==> src/rtl/fifo_stream_reader_pkg.sv <==
// Shared types and constants for the fifo read-side stream controller.
// Optional statistics port is controlled by FIFO_READER_STATS_EN.
package fifo_pkg;

    localparam int DATA_WIDTH = 32;
    localparam int SKID_DEPTH = 2;

    typedef enum logic {
        RUN   = 1'b0,
        FLUSH = 1'b1
    } reader_state_t;

endpackage

==> src/rtl/fifo_stream_reader_if.sv <==
// FIFO read port plus downstream valid/ready stream for fifo_stream_reader.
// The wordCount signal exists only when FIFO_READER_STATS_EN is defined.
interface fifo_stream_reader_if
    import fifo_pkg::*;
#(
    parameter int DataWidth = DATA_WIDTH
) ();

    logic                 empty;
    logic [DataWidth-1:0] readData;
    logic                 readEn;
    logic                 flush;
    logic                 flushBusy;
    logic                 outValid;
    logic                 outReady;
    logic [DataWidth-1:0] outData;
`ifdef FIFO_READER_STATS_EN
    logic [31:0]          wordCount;
`endif

    // The reader itself is the master; the FIFO and consumer form the slave side.
    modport master (
        input  empty, readData, flush, outReady,
        output readEn, flushBusy, outValid, outData
`ifdef FIFO_READER_STATS_EN
        , output wordCount
`endif
    );

    modport slave (
        output empty, readData, flush, outReady,
        input  readEn, flushBusy, outValid, outData
`ifdef FIFO_READER_STATS_EN
        , input wordCount
`endif
    );

endinterface

==> src/rtl/fifo_stream_reader_skid.sv <==
// Two-entry skid buffer holding popped FIFO words until the consumer takes them.
// Not affected by FIFO_READER_STATS_EN.
module fifo_skid_buf
    import fifo_pkg::*;
#(
    parameter int DataWidth = DATA_WIDTH
) (
    input  logic                 clk,
    input  logic                 rst,
    input  logic                 clear,
    input  logic                 push,
    input  logic [DataWidth-1:0] push_data,
    input  logic                 pop,
    output logic                 not_empty,
    output logic                 full,
    output logic [DataWidth-1:0] head
);

    logic [DataWidth-1:0] entry [SKID_DEPTH];
    logic [1:0]           occ;
    logic                 tail_idx;

    // A push lands at slot occ - pop, which is always 0 or 1 when a push is legal.
    assign tail_idx = (occ - {1'b0, pop}) != 2'd0;

    always_ff @(posedge clk) begin
        if (rst) begin
            occ      <= 2'd0;
            entry[0] <= '0;
            entry[1] <= '0;
        end else if (clear) begin
            occ <= 2'd0;
        end else begin
            if (pop) begin
                entry[0] <= entry[1];
            end
            if (push) begin
                entry[tail_idx] <= push_data;
            end
            occ <= occ + {1'b0, push} - {1'b0, pop};
        end
    end

    assign not_empty = (occ != 2'd0);
    assign full      = (occ == 2'(SKID_DEPTH));
    assign head      = entry[0];

endmodule

==> src/rtl/fifo_stream_reader.sv <==
// Read-side controller: pops the FIFO into a skid buffer, streams it out, supports flush.
// Define FIFO_READER_STATS_EN to add the wordCount handshake counter.
module fifo_stream_reader
    import fifo_pkg::*;
#(
    parameter int DataWidth = DATA_WIDTH
) (
    input  logic                 clk,
    input  logic                 rst,
    fifo_stream_reader_if.master bus
);

    reader_state_t        state;
    reader_state_t        state_next;
    logic                 read_en;
    logic                 flush_busy;
    logic                 push;
    logic                 clear;
    logic                 handshake;
    logic                 not_empty;
    logic                 full;
    logic [DataWidth-1:0] head;

    always_ff @(posedge clk) begin
        if (rst) begin
            state <= RUN;
        end else begin
            state <= state_next;
        end
    end

    // readEn is gated by rst in both states so no pop is issued in a reset cycle.
    always_comb begin
        state_next = state;
        read_en    = 1'b0;
        flush_busy = 1'b0;
        push       = 1'b0;
        clear      = 1'b0;
        case (state)
            RUN: begin
                read_en = !rst && !bus.empty && !full;
                push    = read_en;
                if (bus.flush) begin
                    state_next = FLUSH;
                    clear      = 1'b1;
                end
            end
            FLUSH: begin
                read_en    = !rst && !bus.empty;
                flush_busy = 1'b1;
                if (bus.empty) begin
                    state_next = RUN;
                end
            end
            default: begin
                state_next = RUN;
            end
        endcase
    end

    assign bus.readEn    = read_en;
    assign bus.flushBusy = flush_busy;
    assign bus.outValid  = not_empty && (state == RUN);
    assign bus.outData   = head;
    assign handshake     = bus.outValid && bus.outReady;

    fifo_skid_buf #(
        .DataWidth (DataWidth)
    ) u_skid (
        .clk       (clk),
        .rst       (rst),
        .clear     (clear),
        .push      (push),
        .push_data (bus.readData),
        .pop       (handshake),
        .not_empty (not_empty),
        .full      (full),
        .head      (head)
    );

`ifdef FIFO_READER_STATS_EN
    logic [31:0] word_count;

    always_ff @(posedge clk) begin
        if (rst) begin
            word_count <= 32'd0;
        end else if (handshake) begin
            word_count <= word_count + 32'd1;
        end
    end

    assign bus.wordCount = word_count;
`endif

endmodule

==> src/flat_wrapper.sv <==
// flat-port wrapper written by rule: the top's interface ports become plain ports
module fifo_stream_reader_flat import fifo_pkg::*;
#(
    parameter int DataWidth = DATA_WIDTH
)
  (clk, rst, bus_empty, bus_readData, bus_flush, bus_outReady, bus_readEn, bus_flushBusy, bus_outValid, bus_outData);
  fifo_stream_reader_if #(.DataWidth(DataWidth)) bus_i ();
  input  logic clk;
  input  logic rst;
  input wire logic [$bits(bus_i.empty)-1:0] bus_empty;
  input wire logic [$bits(bus_i.readData)-1:0] bus_readData;
  input wire logic [$bits(bus_i.flush)-1:0] bus_flush;
  input wire logic [$bits(bus_i.outReady)-1:0] bus_outReady;
  output wire logic [$bits(bus_i.readEn)-1:0] bus_readEn;
  output wire logic [$bits(bus_i.flushBusy)-1:0] bus_flushBusy;
  output wire logic [$bits(bus_i.outValid)-1:0] bus_outValid;
  output wire logic [$bits(bus_i.outData)-1:0] bus_outData;
  assign bus_i.empty = bus_empty;
  assign bus_i.readData = bus_readData;
  assign bus_i.flush = bus_flush;
  assign bus_i.outReady = bus_outReady;
  assign bus_readEn = bus_i.readEn;
  assign bus_flushBusy = bus_i.flushBusy;
  assign bus_outValid = bus_i.outValid;
  assign bus_outData = bus_i.outData;
  fifo_stream_reader #(.DataWidth(DataWidth)) u_core (.clk(clk), .rst(rst), .bus(bus_i));
endmodule
==> config.mk <==
export PLATFORM = asap7
export DESIGN_NAME = fifo_stream_reader_flat
export DESIGN_NICKNAME = d
export VERILOG_FILES = /design/src/rtl/fifo_stream_reader_pkg.sv /design/src/rtl/fifo_stream_reader_if.sv /design/src/rtl/fifo_stream_reader_skid.sv /design/src/rtl/fifo_stream_reader.sv /design/src/flat_wrapper.sv
export SDC_FILE = /design/constraint.sdc
export NUM_CORES = 1
export LEC_CHECK = 0
export BUFFER_PORTS_ARGS = -buffer_cell BUFx2_ASAP7_75t_R
export CORE_MARGIN = 3
export CORE_UTILIZATION = 40
export CORNER = TC
export CTS_BUF_LIST = BUFx8_ASAP7_75t_R
export CTS_CLUSTER_SIZE = 30
export DETAILED_ROUTE_END_ITERATION = 10
export PLACE_DENSITY_LB_ADDON = 0.15
export SETUP_SLACK_MARGIN = 30.0
export SLEW_MARGIN = 20
export SYNTH_ARGS = -nofsm -noshare
export SYNTH_HDL_FRONTEND = slang
export SYNTH_SLANG_ARGS = --single-unit
==> constraint.sdc <==
# times in ps, capacitances in fF
create_clock -name clk -period 280 [get_ports clk]
set_input_delay 56 -clock clk [delete_from_list [all_inputs] [get_ports clk]]
set_output_delay 56 -clock clk [all_outputs]
set_load 1 [all_outputs]
## Yosys cells after proc, flatten, opt, wreduce, memory -nomap -nowiden

Memories as Yosys holds them, arrays and structs flattened.
Cells that the tools add are included.

| word-level totals | value |
|---|---|
| flip-flop bits (word level) | 3 |
| memory bits (writable) | 64 |
| bits of input ports | 37 |
| output and inout port bits | 35 |
| logic and storage cells | 41 |
| memories | 1 |

| cells by class | value |
|---|---|
| add/sub/neg operators | 3 |
| equal/unequal tests | 1 |
| mux-type cells | 21 |
| bitwise operators | 2 |
| reduce and logical (&&, ||, !) cells | 11 |

Memory list:

| name | depth | bits a word | rd ports | clocked after memory_dff | wr ports | line | source |
|---|---|---|---|---|---|---|---|
| u_core.u_skid.entry | 2 | 32 | 2 | 0 | 2 | fifo_stream_reader_skid.sv:19 | `logic [DataWidth-1:0] entry [SKID_DEPTH];` |

Operator list:

| operator | count |
|---|---|
| $mux 32 | 2 |
| $reduce_or 32->1 | 1 |
| $mux 1 | 17 |
| $logic_and 1x1->1 | 4 |
| $pmux 1 s2 | 2 |
| $reduce_bool 2->1 | 2 |
| $sub 2x1->2 | 2 |
| $logic_not 1->1 | 3 |
| $add 2x1->2 | 1 |
| $eq 2x2->1 const B | 1 |
| $reduce_or 2->1 | 1 |
| $not 1->1 | 1 |
| $or 1x1->1 | 1 |

## Longest topological paths before layout

Gate-level depths: netlist of run 1.

| logic depth | value |
|---|---|
| depth after elaboration | 10 |
| gate-level depth with buffers | 7 |
| gate-level depth less buffers | 4 |

## Hierarchy

Synthesis of run 1 repeated with hierarchy kept, for this count alone.

| unflattened totals | value |
|---|---|
| cells, all modules | 352 |
| area total of the unflattened synthesis | 48.974 µm² |

Modules (own cells, without submodules):

| module | instances | cells an instance | area an instance (µm²) | seq. area each (µm²) |
|---|---|---|---|---|
| fifo_skid_buf | 1 | 340 | 47.750 | 19.246 |
| fifo_stream_reader | 1 | 12 | 1.225 | 0.292 |

## Worst setup path after synthesis of run 1

Ideal clock, no wire load.

| timing | value |
|---|---|
| path type | in2reg |
| from | input port rst |
| to | memory u_core.u_skid.entry[1][10] (netlist bit) |
| setup time | 17.7 ps |
| arrival time | 220.5 ps |
| required time | 262.3 ps |
| setup slack | 41.8 ps |
| stages on the path | 7 |
| path buffers | 3 |
| cells stage by stage | BUFx6f -> OR2x2 -> AO211x2 -> BUFx4f -> BUFx3 -> OAI22x1 -> OA21x2 |

RTL lines:

| item | line | source |
|---|---|---|
| start: declaration | flat_wrapper.sv:9 | `input logic rst;` |
| end: declaration | fifo_stream_reader_skid.sv:19 |  |

==> run summary, run 1 <==
Post-Synthesis Cells: 326
Most common cell in the netlist: INVx1
VDD IR max: 4.10 mV
Async S/R FF share, synth: 0%
Number of port buffers: 71
Post-route total power: 622 µW
Synth area leader: DFFHQNx1
Pwr/cell area: 11600 nW/µm²
Final count of pins violating max slew: 0
Yosys warnings: 1
Global-route wire length before repair: 1.63 mm
DR vias: 3249
R2R setup slack: 25 ps
Die height: 16.5 µm
Fraction of layout cells with a size suffix above 1: 46.7%
Vias in the first global route: 3056
Pin count of the biggest net entering global routing: 33
M4 WL post-DR: 124 µm
Top cells by count, synth: INVx1 (70), OA21x2 (68), DFFHQNx1 (67)
Top-area cell type share of the netlist area: 44.0%
Core area: 107 µm²
Cell Count Post-Placement: 458
Max clock buf depth: 2
Clock latency on the worst-skew pair: 52 ps
Initial DRC count: 104
F_max: 3930 MHz
Setup violations, final: 0
Chip width: 16.5 µm
LEAKAGE: 50.4 nW
Synthesized cell area: 44.4 µm²
Post-route setup TNS: 0 ps
Worst-path clk slew: 16 ps
Final GP Congestion: 0.515
GRT Total Usage: 4.60%
Hold Path Depth: 2
Worst rel slew slack: 53.6%
Die ar.: 273 µm²
Clock sinks: 67
Synth unique cells: 22
Final Non-Filler Cells: 481
Hold path endpoint: u_core.u_skid.entry[0][27]
Post-Syn Area per Cell: 0.136 µm²
Skew final: 3.05 ps
DR DRC count: 0
RSZ-0062 raised after global routing: true
TritonCTS clock tree: done
Post-CTS Hold Buffers: 0
Crit path DAT: 295 ps
Worst setup EP type: flip-flop
Crit path max fanout: 22
Rows: 38
Fin. Hold Viols: 0
Register bit total from synthesis: 67
Reg-to-Reg Start: u_core.u_skid.occ[0]
Worst setup SP type: flip-flop
Final #Nets: 438
Top Layer Used: M5
Crit path kind: reg -> reg
Post-synth net total: 363
M3 WL: 437 µm
Status: complete, no violations
Remaining global-route overflow: 0
Num CTS Buffers: 9
DRT Wirelength: 1.05 mm
Synth top area cells: DFFHQNx1 (44%), OA21x2 (16%), AO221x1 (11%)
Final worst path period need: 255 ps
R2r endpoint: u_core.u_skid.entry[0][2]
Worst EP required: 320 ps
H-tree lvl count: 3
Routed Antenna Nets: 0
Routed length per instance: 2.18 µm
Synth Flop Type: DFFHQNx1
Slew at the pin closest to its max-slew limit: 148 ps
Max Cap Violations: 0
Hold Path Class: in -> reg
Detail Placement HPWL: 753 µm
Min-Delay Startpoint: bus_readData[27]
Worst Reg-to-Reg Cells: 7
I/O Pins: 72
Initial Util: 41.3%
Fin crit share: 90.9%
Sequential share of the synthesized area: 44.0%
CTS Root Cell: BUFx8
DR pass1 iterations: 4
Diode count: 0
WL M2: 422 µm
Area Growth Syn to Fin: 20.9%
DR vias/cell: 6.75
-- area by class of cell --
| cell class | instances | area (µm²) |
|---|---|---|
| clock buffers | 9 | 1.57 |
| clock inverters | 6 | 0.408 |
| fillers | 579 | 53.8 |
| inverters | 70 | 3.08 |
| multi-input cells | 159 | 19.2 |
| flip-flops and latches | 67 | 19.6 |
| well taps | 76 | 2.22 |
| repair buffers | 94 | 7.60 |
-- worst max path at each step --
stage	from	end	slack [ps]	depth (start not counted)
global route	u_core.u_skid.occ[1]	bus_readEn	21	4
finish	u_core.u_skid.occ[0]	u_core.u_skid.entry[0][2]	25	7
CTS	u_core.u_skid.occ[1]	bus_readEn	27	4
global placement	u_core.state	u_core.u_skid.entry[0][20]	26	5
floorplan	rst	u_core.u_skid.entry[1][10]	42	7
detailed placement	rst	u_core.u_skid.entry[1][9]	25	6
-- per-layer routing --
| layer | vias to the layer above | GRT usage [%] |
|---|---|---|
| M3 | 185 | 7.54 |
| M7 | - | 0 |
| M5 | 0 | 2.18 |
| M2 | 1735 | 10.4 |
| M4 | 48 | 2.65 |
| M6 | 0 | 0 |
| M1 | 1281 | - |
-- worst max-delay path, stage by stage, from the launching register on --
cell,delay (ps)
DFFHQNx2,63
BUFx6f,23
BUFx3,18
AND2x2,20
OA31x2,31
BUFx6f,25
AO221x1,32
OA21x2,22
-- registers in the layout, indices dropped and copies added (netlist names) --
signal and flops:
u_core.u_skid.occ 2, u_core.state 1, u_core.u_skid.entry 64
-- per-stage QoR --
stage | hold slack (ps) | util [%] | instance area (µm²) | setup slack, ps
6_report | 27.6 | 49.9 | 53.6 | 25.4
4_1_cts | 26.7 | 49.8 | 53.5 | 26.7
3_5_place_dp | 68.0 | 47.2 | 50.7 | 25.1
5_1_grt | 25.1 | 49.9 | 53.6 | 21.0
2_1_floorplan | 65.3 | - | 44.4 | 41.8
3_3_place_gp | 67.5 | 47.2 | 50.7 | 26.3
-- power breakdown --
part           switching [mW]  internal [mW]
clock                   0.105          0.116
combinational          0.0452         0.0475
sequential            0.00462          0.303
total                   0.155          0.467
-- kinds of logic (layout without fill, tap and decap cells) --
logic type | count (synthesis) | in the layout | synth area share (%)
AO/OA/AOI/OAI | 141 | 141 | 39.3
buffers and inverters | 100 | 179 | 12.8
flip-flops | 67 | 67 | 44.0
AND/OR/NAND/NOR | 18 | 18 | 3.88
-- what timing repair did --
| action | 4_1_cts | 5_1_grt |
|---|---|---|
| setup buffers | 8 | 0 |
| resized for setup | 6 | 3 |
| endpoints found under the setup margin | 26 | 34 |
| pin swaps | 1 | 4 |
-- placed cells by master (no fill, tap or decap), types with 5 or more instances in the layout --
master / n
OAI22x1: 32
OA21x2: 68
BUFx2: 69
DFFHQNx1: 65
AO221x1: 32
BUFx6f: 6
BUFx3: 18
NAND2x1: 5
INVx1: 70
BUFx8: 9
Power figures use the tool's default switching activity.
==> run 2, diff against run 1 <==
==> constraint.sdc (replaced) <==
# times in ps, capacitances in fF
create_clock -name clk -period 280 [get_ports clk]
set_input_delay 84 -clock clk [delete_from_list [all_inputs] [get_ports clk]]
set_output_delay 84 -clock clk [all_outputs]
set_load 1 [all_outputs]
==> run summary, run 2 (same netlist as run 1, synthesis figures left out) <==
Status: complete, no violations
Chip width: 16.5 µm
Worst-path clk slew: 15 ps
LEAKAGE: 54.4 nW
VDD IR max: 4.19 mV
Post-CTS Hold Buffers: 0
Setup violations, final: 0
Worst rel slew slack: 53.6%
Routed Antenna Nets: 0
Largest register FFs: 64
Post-route core utilization: 51.6%
Pre-CTS setup slack: -0.656 ps
M4 WL post-DR: 130 µm
Fraction of layout cells with a size suffix above 1: 48.3%
F_max: 3630 MHz
Final count of pins violating max slew: 0
Crit path max fanout: 4
Most frequent cells in the layout: INVx1 (70), BUFx2 (69), OA21x2 (68)
Crit path kind: reg -> out
Die height: 16.5 µm
Pin count of the biggest net entering global routing: 33
Global-route wire length before repair: 1.66 mm
Slew at the pin closest to its max-slew limit: 148 ps
Fin crit share: 98.5%
Hold Path Depth: 2
Final GP Congestion: 0.511
Rows: 38
H-tree lvl count: 3
DR vias: 3283
Max Cap Violations: 0
Clock sinks: 67
Remaining global-route overflow: 0
DR pass1 iterations: 3
Worst setup SP type: flip-flop
DR vias/cell: 6.70
Pwr/cell area: 11600 nW/µm²
Largest registers: u_core.u_skid.entry: 64 flops, u_core.u_skid.occ: 2 flops, u_core.state: 1 flops
Number of port buffers: 71
Post-route setup slack: 4.33 ps
Worst EP required: 196 ps
DRT Wirelength: 1.09 mm
Worst Reg-to-Reg Cells: 7
Routed length per instance: 2.23 µm
CTS Root Cell: BUFx8
Final worst path period need: 276 ps
Diode count: 0
Die ar.: 273 µm²
Detail Placement HPWL: 747 µm
Clock latency on the worst-skew pair: 52 ps
Largest register by flop count: u_core.u_skid.entry
Hold Path Class: in -> reg
Vias in the first global route: 3076
M3 WL: 439 µm
Worst setup EP type: primary output
Crit path DAT: 192 ps
Post-route total power: 644 µW
GRT Total Usage: 4.68%
TritonCTS clock tree: done
WL M2: 451 µm
RSZ-0062 raised after global routing: true
Top Layer Used: M5
DR DRC count: 0
Num CTS Buffers: 9
Max clock buf depth: 2
Core area: 107 µm²
Commonest non-fill, non-tap cell in the layout: INVx1
Fin. Hold Viols: 0
I/O Pins: 72
Skew final: 2.44 ps
Initial DRC count: 42
Final #Nets: 447
Initial Util: 41.3%
Area Growth Syn to Fin: 24.9%
[run 2: final cells by class]
type,count,area [µm²]
inverter,70,3.09
sequential,67,19.6
clock inverter,4,0.219
tap,76,2.22
clock buffer,11,1.92
timing repair buffer,103,9.17
fill,600,52.1
multi-input combinational,159,19.2
[run 2: layer usage]
layer,global-route usage (%),vias up
M7,0,-
M3,7.64,182
M4,2.80,51
M6,0,0
M5,2.45,0
M1,-,1299
M2,10.3,1751
[run 2: per-stage QoR]
step / hold WS [ps] / instance area, µm² / std cells / TNS (ps)
global placement: 67.3 / 51.3 / 462 / 0
CTS: 55.2 / 54.2 / 484 / 0
floorplan: 65.0 / 45.8 / 326 / 0
detailed placement: 67.7 / 51.3 / 462 / -0.656
global route: 54.2 / 55.4 / 490 / -3.33
finish: 56.3 / 55.4 / 490 / 0
[run 2: repair_timing]
item / CTS / global route
gates resized for setup: 7 / 18
setup buffers: 7 / 2
setup endpoints to repair: 3 / 35
pin swaps: 1 / 3
cloned: 0 / 4
[run 2: final timing paths]
path	endpoint	slack, ps	start
min	u_core.u_skid.entry[1][31]	56	bus_readData[31]
min reg2reg	u_core.u_skid.entry[1][29]	68	u_core.u_skid.entry[1][29]
max reg2reg	u_core.u_skid.entry[0][26]	18	u_core.u_skid.occ[0]
max	bus_readEn	4	u_core.u_skid.occ[1]
[run 2: power breakdown]
part / internal, mW / total [mW] / switching, mW
clock network: 0.136 / 0.238 / 0.102
registers: 0.303 / 0.308 / 0.00440
logic: 0.0514 / 0.0980 / 0.0466
[run 2: critical path, stage by stage (launching register included)]
cell and delay (ps):
DFFHQNx2 68, OA21x2 30, AO21x1 22, BUFx3 18
==> run 3, diff against run 2 <==
- ABC_AREA: default -> 1
==> run summary, run 3 <==
Status: complete, no violations
DR DRC count: 0
Synth unique cells: 20
Slew at the pin closest to its max-slew limit: 57.6 ps
Post-Synthesis Cells: 454
Clock latency on the worst-skew pair: 53 ps
Initial DRC count: 40
Min-Delay Startpoint: u_core.u_skid.entry[1][2]
Worst setup SP type: flip-flop
F_max: 3670 MHz
Routed Antenna Nets: 0
Rows: 42
Crit path DAT: 189 ps
Initial Util: 41.1%
Async S/R FF share, synth: 0%
Cells along the critical path: BUFx3 > NAND2x2 > AND2x2 > BUFx3
Chip width: 17.6 µm
Crit path max fanout: 2
CP dominant cell by count: BUFx3
Remaining global-route overflow: 0
Top cells by count, synth: NAND2x1 (90), INVx1 (77), DFFHQNx1 (67)
Post-Syn Area per Cell: 0.119 µm²
R2r endpoint: u_core.u_skid.entry[0][5]
Core area: 132 µm²
Pwr/cell area: 9800 nW/µm²
Sequential share of the synthesized area: 36.1%
Fin. Hold Viols: 0
Fin crit share: 97.4%
LEAKAGE: 72.4 nW
WL M2: 437 µm
Worst setup EP type: primary output
Fraction of layout cells with a size suffix above 1: 34.9%
Final GP Congestion: 0.530
Num CTS Buffers: 9
DR pass1 iterations: 4
Final hold slack: 51.3 ps
Top-area cell type share of the netlist area: 36.1%
Synth top area cells: DFFHQNx1 (36%), NAND2x1 (15%), OAI21x1 (9.9%)
Final #Nets: 594
Synth area leader: DFFHQNx1
Max Cap Violations: 0
I/O Pins: 72
Max incr delay on CP: 57 ps
Synth Flop Type: DFFHQNx1
Largest registers: u_core.u_skid.entry: 64 flops, u_core.u_skid.occ: 2 flops, u_core.state: 1 flops
Global-route wire length before repair: 1.89 mm
Largest register by flop count: u_core.u_skid.entry
Post-synth net total: 491
Final worst path period need: 273 ps
Max clock buf depth: 2
Worst rel slew slack: 82.0%
Number of port buffers: 71
Slowest cell on the critical path: DFFHQNx1
GRT Total Usage: 4.89%
Detail Placement HPWL: 858 µm
VDD IR max: 3.78 mV
Worst EP required: 196 ps
Final Non-Filler Cells: 646
Fill count: 731
Skew final: 2.90 ps
Die height: 17.6 µm
DRT Wirelength: 1.19 mm
Yosys warnings: 1
Hold Path Class: reg -> reg
Cell Count Post-Placement: 610
Register bit total from synthesis: 67
Post-route total power: 695 µW
TritonCTS clock tree: done
Area Growth Syn to Fin: 31.1%
M4 WL post-DR: 106 µm
Register Area: 19.6 µm²
Hold path endpoint: u_core.u_skid.entry[1][2]
RSZ-0062 raised after global routing: true
Routed length per instance: 1.84 µm
Reg-to-Reg Start: u_core.u_skid.occ[0]
Synthesized cell area: 54.2 µm²
DR vias: 3667
Setup violations, final: 0
Most common cell in the netlist: NAND2x1
CTS Root Cell: BUFx8
Die ar.: 311 µm²
Largest register FFs: 64
H-tree lvl count: 3
Hold Path Depth: 1
Crit path kind: reg -> out
R2R setup slack: 13 ps
Worst Reg-to-Reg Cells: 9
Most frequent cells in the layout: INVx1 (77), NAND2x1 (73), BUFx2 (70)
Vias in the first global route: 3710
DR vias/cell: 5.68
Commonest non-fill, non-tap cell in the layout: INVx1
M3 WL: 544 µm
Pin count of the biggest net entering global routing: 18
Multi-input logic area: 30.8 µm²
Worst-path clk slew: 16 ps
Diode count: 0
Final count of pins violating max slew: 0
Clock sinks: 67
[run 3: changes by cell type after synthesis, moves of 5 or more]
cell / before / now
AOI21x1: 1 / 25
OA21x2: 68 / 0
AND2x2: 2 / 17
BUFx2: 18 / 13
OAI22x1: 32 / 0
OAI21x1: 0 / 46
AO221x1: 32 / 0
INVx1: 70 / 77
OR3x1: 0 / 12
NAND2x1: 6 / 90
NOR2x1: 1 / 57
NAND3x1: 0 / 21
[run 3: cell families after synthesis]
group / Yosys count / synth area share [%]
buffers and inverters: 106 / 10.7
xor gates and xnor gates: 1 / 0.296
AOI/OAI and AO/OA: 77 / 16.4
and+or+nand+nor: 203 / 36.5
DFF: 67 / 36.1
[run 3: per-layer routing]
| metal | share of wire [%] | up-vias | GRT usage [%] |
|---|---|---|---|
| M7 | 0 | - | 0 |
| M6 | 0 | 0 | 0 |
| M5 | 8.2 | 0 | 3.05 |
| M4 | 8.9 | 64 | 2.19 |
| M3 | 46 | 124 | 9.11 |
| M2 | 37 | 1903 | 9.70 |
| M1 | - | 1576 | - |
[run 3: cell type report]
class	instances	area share, %
multi-input cells	281	43.4
flip-flops and latches	67	27.5
repair buffers	118	17.5
inverters	80	5.01
well taps	84	3.45
clock buffers	10	2.47
clock inverters	6	0.678
[run 3: through the flow]
step | area [µm²] | util, % | TNS (ps) | setup slack, ps
6_report | 71.0 | 53.9 | 0 | 7.23
5_1_grt | 71.0 | 53.9 | -0.331 | -0.331
2_1_floorplan | 54.7 | - | 0 | 21.4
3_3_place_gp | 62.7 | 47.6 | 0 | 3.92
3_5_place_dp | 62.7 | 47.6 | 0 | 1.80
4_1_cts | 70.3 | 53.4 | 0 | 4.47
[run 3: what timing repair did]
item,4_1_cts,5_1_grt
hold buffers,0,0
cloned,8,0
pin swaps,30,5
endpoints found under the setup margin,25,68
setup buffers,12,0
resized for setup,62,13
[run 3: power by group]
group	internal, mW	total (mW)	switching, mW
logic	0.0613	0.141	0.0796
clock network	0.130	0.246	0.116
registers	0.303	0.308	0.00476
[run 3: how the worst max path moves through the flow]
| stage | from | cells after the start | to | slack, ps |
|---|---|---|---|---|
| global route | u_core.u_skid.occ[1] | 4 | bus_outValid | -0.3 |
| detailed placement | rst | 8 | u_core.u_skid.entry[0][24] | 2 |
| CTS | u_core.u_skid.occ[1] | 4 | bus_outValid | 4 |
| finish | u_core.u_skid.occ[1] | 4 | bus_outValid | 7 |
| floorplan | u_core.u_skid.occ[1] | 8 | u_core.u_skid.entry[0][10] | 21 |
| global placement | bus_outReady | 9 | u_core.u_skid.entry[0][10] | 4 |
[run 3: worst max-delay path: cells and delay by family, from the launching register on]
| kind | cells | cell delay [ps] |
|---|---|---|
| flops | 1 | 57 |
| buf+inv | 2 | 44 |
| simple gates | 2 | 34 |
